<file path="src/rtl/mixer_pkg.sv">
// Shared types and constants for the band mixer: sample/gain/accumulator
// types, rounding shift, saturation limits and FSM states.
package mixer_pkg;

  localparam int GAIN_FRAC = 14;

  typedef logic signed [15:0] sample_t;
  typedef logic signed [15:0] gain_t;
  typedef logic signed [34:0] acc_t;

  localparam sample_t SAT_MAX = 16'sh7FFF;
  localparam sample_t SAT_MIN = 16'sh8000;

  typedef enum logic [1:0] {IDLE, MAC, SAT, HOLD} mixer_state_t;

endpackage

</file>
<file path="src/rtl/mix_round_sat.sv">
// Combinational round-half-up and saturation of the mixer accumulator
// down to one output sample, with a clip flag.
module mix_round_sat
  import mixer_pkg::*;
#(
  parameter int FRAC = GAIN_FRAC
) (
  input  acc_t    i_acc,
  output sample_t o_sample,
  output logic    o_clip
);

  acc_t w_rnd;
  acc_t w_r;

  // Adding half an LSB before the arithmetic shift gives round-half-up.
  assign w_rnd = i_acc + (acc_t'(1) <<< (FRAC - 1));
  assign w_r   = w_rnd >>> FRAC;

  always_comb begin
    o_sample = w_r[15:0];
    o_clip   = 1'b0;
    if (w_r > acc_t'(SAT_MAX)) begin
      o_sample = SAT_MAX;
      o_clip   = 1'b1;
    end else if (w_r < acc_t'(SAT_MIN)) begin
      o_sample = SAT_MIN;
      o_clip   = 1'b1;
    end
  end

endmodule

</file>
<file path="src/rtl/band_mixer.sv">
// Three-band gain mixer with one shared multiplier and valid/ready handshake.
// Optional clip counter enabled by defining MIXER_CLIP_COUNT_EN.
//
// state | meaning
// IDLE  | ready for a new sample set
// MAC   | one band product accumulated per cycle (low, mid, high)
// SAT   | round/saturate accumulator into output registers
// HOLD  | output valid, waiting for consumer
module band_mixer
  import mixer_pkg::*;
#(
  parameter int DATA_W    = 16,
  parameter int GAIN_W    = 16,
  parameter int GAIN_FRAC = 14
) (
  input  logic              clk,
  input  logic              reset,
  input  logic              in_valid,
  output logic              in_ready,
  input  logic [DATA_W-1:0] in_low,
  input  logic [DATA_W-1:0] in_mid,
  input  logic [DATA_W-1:0] in_high,
  input  logic [GAIN_W-1:0] g_low,
  input  logic [GAIN_W-1:0] g_mid,
  input  logic [GAIN_W-1:0] g_high,
`ifdef MIXER_CLIP_COUNT_EN
  input  logic              clip_clear,
  output logic [15:0]       clip_count,
`endif
  output logic              out_valid,
  input  logic              out_ready,
  output logic [DATA_W-1:0] out_sample,
  output logic              out_clip
);

  mixer_state_t r_state;
  logic [1:0]   r_idx;
  acc_t         r_acc;
  sample_t      r_smp_low, r_smp_mid, r_smp_high;
  gain_t        r_g_low, r_g_mid, r_g_high;
  logic         r_in_ready, r_out_valid, r_out_clip;
  sample_t      r_out_sample;

  sample_t            w_smp;
  gain_t              w_gain;
  logic signed [31:0] w_prod;
  sample_t            w_sat_sample;
  logic               w_sat_clip;

  always_comb begin
    w_smp  = r_smp_low;
    w_gain = r_g_low;
    case (r_idx)
      2'd1:    begin w_smp = r_smp_mid;  w_gain = r_g_mid;  end
      2'd2:    begin w_smp = r_smp_high; w_gain = r_g_high; end
      default: begin w_smp = r_smp_low;  w_gain = r_g_low;  end
    endcase
  end

  assign w_prod = 32'(w_smp) * 32'(w_gain);

  mix_round_sat #(.FRAC(GAIN_FRAC)) u_round_sat (
    .i_acc    (r_acc),
    .o_sample (w_sat_sample),
    .o_clip   (w_sat_clip)
  );

  always_ff @(posedge clk or negedge reset) begin
    if (!reset) begin
      r_state      <= IDLE;
      r_idx        <= 2'd0;
      r_acc        <= '0;
      r_smp_low    <= '0;
      r_smp_mid    <= '0;
      r_smp_high   <= '0;
      r_g_low      <= '0;
      r_g_mid      <= '0;
      r_g_high     <= '0;
      r_in_ready   <= 1'b1;
      r_out_valid  <= 1'b0;
      r_out_sample <= '0;
      r_out_clip   <= 1'b0;
    end else begin
      case (r_state)
        IDLE: begin
          if (in_valid) begin
            r_smp_low  <= in_low;
            r_smp_mid  <= in_mid;
            r_smp_high <= in_high;
            r_g_low    <= g_low;
            r_g_mid    <= g_mid;
            r_g_high   <= g_high;
            r_acc      <= '0;
            r_idx      <= 2'd0;
            r_in_ready <= 1'b0;
            r_state    <= MAC;
          end
        end
        MAC: begin
          r_acc <= r_acc + acc_t'(w_prod);
          if (r_idx == 2'd2) begin
            r_state <= SAT;
          end else begin
            r_idx <= r_idx + 2'd1;
          end
        end
        SAT: begin
          r_out_sample <= w_sat_sample;
          r_out_clip   <= w_sat_clip;
          r_out_valid  <= 1'b1;
          r_state      <= HOLD;
        end
        HOLD: begin
          if (out_ready) begin
            r_out_valid <= 1'b0;
            r_in_ready  <= 1'b1;
            r_state     <= IDLE;
          end
        end
        default: r_state <= IDLE;
      endcase
    end
  end

`ifdef MIXER_CLIP_COUNT_EN
  logic [15:0] r_clip_count;

  // Clear takes priority over a same-cycle increment; count sticks at max.
  always_ff @(posedge clk or negedge reset) begin
    if (!reset) begin
      r_clip_count <= '0;
    end else if (clip_clear) begin
      r_clip_count <= '0;
    end else if (r_state == SAT && w_sat_clip && r_clip_count != 16'hFFFF) begin
      r_clip_count <= r_clip_count + 16'd1;
    end
  end

  assign clip_count = r_clip_count;
`endif

  assign in_ready   = r_in_ready;
  assign out_valid  = r_out_valid;
  assign out_sample = r_out_sample;
  assign out_clip   = r_out_clip;

endmodule

</file>
<file path="config.mk">
export PLATFORM = asap7
export DESIGN_NAME = band_mixer
export DESIGN_NICKNAME = d
export VERILOG_FILES = /design/src/rtl/mixer_pkg.sv /design/src/rtl/mix_round_sat.sv /design/src/rtl/band_mixer.sv
export SDC_FILE = /design/constraint.sdc
export NUM_CORES = 1
export LEC_CHECK = 0
export BUFFER_PORTS_ARGS = -buffer_cell BUFx4_ASAP7_75t_R
export CORE_MARGIN = 1.2
export CORE_UTILIZATION = 35
export CORNER = BC
export DETAILED_ROUTE_END_ITERATION = 7
export GPL_TIMING_DRIVEN = 0
export HOLD_SLACK_MARGIN = 15.0
export PLACE_DENSITY = 0.55
export SYNTH_ARGS = -nofsm -noshare
export SYNTH_HDL_FRONTEND = slang
export SYNTH_SLANG_ARGS = --single-unit
</file>
<file path="constraint.sdc">
# times in ps, capacitances in fF
create_clock -name clk -period 1940 [get_ports clk]
set_input_delay 194 -clock clk [delete_from_list [all_inputs] [get_ports clk]]
set_output_delay 194 -clock clk [all_outputs]
set_load 2 [all_outputs]
</file>
Yosys cells after proc, flatten, opt, wreduce, memory -nomap -nowiden

Index checks and enable logic that the tools add are counted.

Add/sub/neg operators: 3
Multipliers: 1
$lt $le $gt $ge: 2
Equality and inequality tests: 9
Multiplexer cells: 20
Reduce and logical (&&, ||, !) cells: 10

Operators by type and width:

| operator                 | number |
|---|---|
| $pmux W35 S2             | 1 |
| $pmux W16 S2             | 2 |
| $add A35 B15 Y35 const B | 1 |
| $add A35 B32 Y35         | 1 |
| $mux W35                 | 1 |
| $mul A16 B16 Y32         | 1 |
| $mux W16                 | 2 |
| $gt A21 B16 Y1 const B   | 1 |
| $lt A21 B16 Y1 const B   | 1 |
| $mux W2                  | 5 |
| $reduce_and A3 Y1        | 3 |
| $ne A2 B2 Y1 const B     | 4 |
| $pmux W2 S4              | 1 |
| $eq A2 B2 Y1 const B     | 3 |
| $reduce_and A2 Y1        | 3 |
| $reduce_bool A2 Y1       | 3 |
| $mux W1                  | 5 |
| $eq A2 B1 Y1 const B     | 2 |
| $pmux W1 S2              | 2 |
| $pmux W2 S2              | 1 |
| $add A2 B1 Y2 const B    | 1 |
| $logic_not A2 Y1         | 1 |

Flip-flop bits (word level): 154
Input bits: 100
Output and inout bits: 19
Word-level logic and storage cells: 58

Logic depth before layout (Yosys ltp)

Word-level depth: 5
Gate-level depth with buffers: 33

By module

Synthesis repeated with hierarchy kept, for this count alone.

Cell total of the unflattened synthesis: 2405
Area total of the unflattened synthesis: 284.777 um^2

Modules (own cells, without submodules):

| module        | times used | cells an instance | area an instance (um^2) |
|---|---|---|---|
| band_mixer    | 1          | 2303              | 272.996 |
| mix_round_sat | 1          | 102               | 11.781 |

Worst setup path before layout

OpenSTA, ideal clock, no wires.

Kind: flip-flop to flip-flop
From: register r_idx[0]
To: register r_acc[34]
Arrival: 830.5 ps
Required time: 1934.3 ps
Slack: 1103.9 ps
Cell stages (with the launch flop): 28
Buffers on the path: 3
Path through: DFFASRHQNx1 BUFx6f INVx4 BUFx6f OR3x1 OA211x2 BUFx2 XNOR2x2 XNOR2x2 OR2x2 INVx1 XNOR2x2 FAx1 FAx1 FAx1 INVx1 FAx1 XOR2x2 AND2x2 INVx1 OA21x2 MAJx2 MAJx2 MAJx2 MAJx2 AND2x2 OA211x2 OR3x1

Word-level cells in the longest chain between the ends: 5
Elaborated cells between the ends (all ways): 7

Ends and longest elaborated chain:

| what                                                | line              | text |
|---|---|---|
| from (decl)                                         | band_mixer.sv:37  | `logic [1:0] r_idx;` |
| from (signal assigned)                              | band_mixer.sv:104 | `r_idx <= r_idx + 2'd1;` |
| $eq A2 B2 Y1 / $eq A2 B1 Y1 (equally long branches) | band_mixer.sv:53  | `case (r_idx)` |
| $pmux W16 S2                                        | band_mixer.sv:53  |  |
| $mul A16 B16 Y32 (*)                                | band_mixer.sv:60  | `assign w_prod = 32'(w_smp) * 32'(w_gain);` |
| $add A35 B32 Y35 (*)                                | band_mixer.sv:100 | `r_acc <= r_acc + acc_t'(w_prod);` |
| $pmux W35 S2 (*)                                    | band_mixer.sv:84  | `case (r_state)` |
| to (signal assigned)                                | band_mixer.sv:100 |  |
| to (decl)                                           | band_mixer.sv:38  | `acc_t r_acc;` |

Mark *: on every way between the ends. The rest lies on a longest branch, timed or not.
A chain may end at the register's enable or synchronous reset.

Final worst setup path

Ends and elaborated chain as after synthesis.

==> reports/metrics.yaml <==
hold_path:
  hp-class: "flop to flop"
  worstHoldPathCells: 1
  hold-path-endpoint: "out_sample[7]$_DFFE_PN0P_"
  hold_start: "out_sample[7]$_DFFE_PN0P_"
timing:
  final.setup.tns_ps: 0
  worst_pin_slew_ps: 167.4
  setup_viol_count_final: 0
  max-slew-margin-rel: 0.4767
  fin_crit_ps: 913.0
  rsz0062_at_grt: "no"
  slew_violations: 0
  period_share: 0.4706
  fmax_mhz: 1095
  hold_viol: 0
  finClkSkew_ps: 20.91
floorplan:
  num_io_pins: 119
  dieArea_um2: 924.6
  die_y_um: 30.41
  row_count: 103
  start_util: 0.3536
  coreArea_um2: 776.4
  die_w_um: 30.41
finish:
  multi_input_area_um2: 182.6
  n_fill_cell: 4010
  fin_nets: 2955
  final_util: 0.4008
  diodes: 0
  syn_to_final_growth_pct: 13.33
  seq_area_um2: 58.38
  drive_above_1_share: 0.3013
clocking:
  clock_latency_ps: 79
  cts_setup_buffers: 0
  clk_path_buf_depth: 2
  h-tree-depth: 4
  hold_buffers: 0
  cts.repair.resized: 0
  cts_tree: "done"
  clkSinkCount: 154
  clk_pin_slew_ps: 14
  cts-root-buf: "BUFx8"
  cts-buffers-inserted: 17
synth:
  yosysTopAreaCellShare: 0.2148
  synth_area_um2: 274.6
  synth_xor_area_frac: 0.09606
  synth_cell_types: 43
  synth_comb_area_leader: "adder cells"
  synthSimpleGateAreaFrac: 0.1996
  synth_area_leaders: "FAx1 21%, DFFASRHQNx1 21%, NOR2x1 9.2%"
  synth-compound-area-share: 0.1299
  yosysTopAreaCell: "FAx1"
  synth_warnings: 1
  syn_area_per_cell_um2: 0.1207
  synthAdderAreaFrac: 0.2397
  yosysSeqAreaShare: 0.2126
  ys_ff_latch: 154
  synthCells: 2274
critical_path:
  r2r_end: "r_acc[34]$_DFFE_PN0P_"
  end_kind: "flop"
  cp.required_ps: 2009
  worstSetupStartpointType: "flop"
  cp_data_arrival_time_ps: 982
  reg2reg_slack_ps: 1027
  reg2reg_depth: 27
  crit_fanout: 10
  regToRegStartpoint: "r_idx[0]$_DFFE_PN0P_"
  path_class: "flop to flop"
global_routing:
  grtUsageTotal: 0.08601
  grt.overflow.total: 0
  grt_max_degree: 54
  grt_pass1_vias: 18390
  grt_pass1_wl_mm: 10.09
placement:
  place.gp.congestion: 0.5791
  hpwl_mm: 5.523
  numPortBuffers: 118
routing:
  drc: 0
  ant_nets: 0
  wl_m3_mm: 3.344
  wirelength_mm: 6.406
  dr_wl_m4_um: 541
  wl_per_cell_um: 2.258
  drtIter0Drc: 380
  routedLengthm2_mm: 2.453
  via_per_inst: 6.571
  dr_total_vias: 18640
  drtPass1Iterations: 4
status:
  outcome: "finished clean"
run:
  cap_violations: 0
-- per-stage QoR --
| stage | instance area (um2) | instances | setup slack, ps | hold slack (ps) |
|---|---|---|---|---|
| 2_1_floorplan | 281.3 | 2427 | 1104 | 37.25 |
| 3_3_place_gp | 300.8 | 2803 | 1033 | 38.62 |
| 3_5_place_dp | 301.5 | 2805 | 1032 | 38.74 |
| 4_1_cts | 311.2 | 2837 | 1007 | 38.90 |
| 5_1_grt | 311.2 | 2837 | 999.3 | 40.50 |
| 6_report | 311.2 | 2837 | 1027 | 38.76 |
-- final cells by class --
class	instances	area share
Tap cell	258	0.02418
Clock inverter	15	0.01410
Clock buffer	17	0.01706
Tie cell	154	0.02165
Multi-Input combinational cell	1450	0.5870
Timing Repair Buffer	120	0.04076
Sequential cell	154	0.1876
Inverter	544	0.07666
Buffer	125	0.03102
-- placed cells by master, fill, tap and decap left out, types with 4 or more instances in the layout --
master,synthesis,layout
MAJx2,52,52
BUFx3,4,4
OR2x2,101,101
AO211x2,7,7
TIEHIx1,1,154
BUFx6f,6,6
OA21x2,67,67
OAI22x1,29,29
CKINVDCx8,0,4
CKINVDCx6p67,0,5
AND2x2,81,81
AOI21x1,4,4
NAND2x1,46,46
NOR2x1,290,290
XOR2x2,50,50
XNOR2x2,109,109
AO22x1,12,12
DFFASRHQNx1,154,154
FAx1,289,289
OR3x1,60,60
BUFx16f,0,18
BUFx4,0,118
OAI21x1,19,19
INVx1,542,542
OA211x2,22,22
AO21x1,141,141
BUFx2,114,114
AOI22x1,7,7
OR4x1,10,10
AND3x1,20,20
XNOR2x1,4,4
AO32x1,9,9
-- synth_stat cells, drive strengths merged --
| master | instances |
|---|---|
| NAND3 | 3 |
| AOI21 | 4 |
| NAND2 | 46 |
| AO221 | 2 |
| OA31 | 1 |
| NOR2 | 292 |
| AND4 | 2 |
| OR4 | 10 |
| AO21 | 141 |
| NOR3 | 3 |
| OR2 | 101 |
| AND3 | 20 |
| OA211 | 22 |
| XNOR2 | 113 |
| AND2 | 81 |
| FA | 289 |
| BUF | 125 |
| XOR2 | 51 |
| INV | 544 |
| MAJ | 52 |
| OAI21 | 19 |
| AOI22 | 7 |
| OA222 | 1 |
| OR3 | 60 |
| AO22 | 12 |
| OAI22 | 29 |
| OA21 | 67 |
| OA22 | 1 |
| DFFASRHQN | 154 |
| AO211 | 7 |
| AO31 | 2 |
| AO32 | 11 |
| TIEHI | 1 |
| AOI211 | 1 |
-- logic make-up after synthesis --
| family | Yosys count |
|---|---|
| AO/OA/AOI/OAI | 327 |
| XOR/XNOR | 164 |
| adder cells (fa/ha/maj) | 341 |
| buffers and inverters | 669 |
| flip-flops | 154 |
| other | 1 |
| AND/OR/NAND/NOR | 618 |
-- registers in the layout, summed over array words and instances (netlist names), 16 cells and up --
name / flops
out_sample: 16
r_g_mid: 16
r_acc: 35
r_smp_high: 16
r_smp_low: 16
r_smp_mid: 16
r_g_low: 16
r_g_high: 16
-- how the worst max path moves through the flow --
stage | start | to | slack (ps) | cells after the start
after CTS | r_idx[1]$_DFFE_PN0P_ | r_acc[34]$_DFFE_PN0P_ | 1007 | 26
after global routing | r_idx[0]$_DFFE_PN0P_ | r_acc[34]$_DFFE_PN0P_ | 999 | 27
final | r_idx[0]$_DFFE_PN0P_ | r_acc[34]$_DFFE_PN0P_ | 1027 | 27
after floorplan | r_idx[0]$_DFFE_PN0P_ | r_acc[34]$_DFFE_PN0P_ | 1104 | 27
after detailed placement | r_idx[0]$_DFFE_PN0P_ | r_acc[34]$_DFFE_PN0P_ | 1032 | 27
after global placement | r_idx[1]$_DFFE_PN0P_ | r_acc[34]$_DFFE_PN0P_ | 1033 | 26
-- per-layer routing --
layer,vias up,part of all wire,GRT usage
M1,6613,-,-
M2,11030,0.38,0.2034
M3,931,0.52,0.1835
M4,65,0.084,0.01996
M5,0,0.010,0.01002
M6,0,0,0
M7,-,0,0
-- worst max-delay path, stage by stage, from the launching register on --
cell and delay (ps):
DFFASRHQNx1 44, BUFx6f 18, INVx4 9, BUFx6f 17, OR3x1 21, OA211x2 31
BUFx2 28, XNOR2x2 27, XNOR2x2 25, OR2x2 20, INVx1 27, XNOR2x2 53
FAx1 124, FAx1 81, FAx1 43, INVx1 16, FAx1 72, XOR2x2 43
AND2x2 18, INVx1 8, OA21x2 21, MAJx2 21, MAJx2 20, MAJx2 20
MAJx2 23, AND2x2 16, OA211x2 25, OR3x1 20
Power is left out: the tool's default activity adds up to more than one toggle a clock period on the data nets, which glitch-free logic cannot reach.
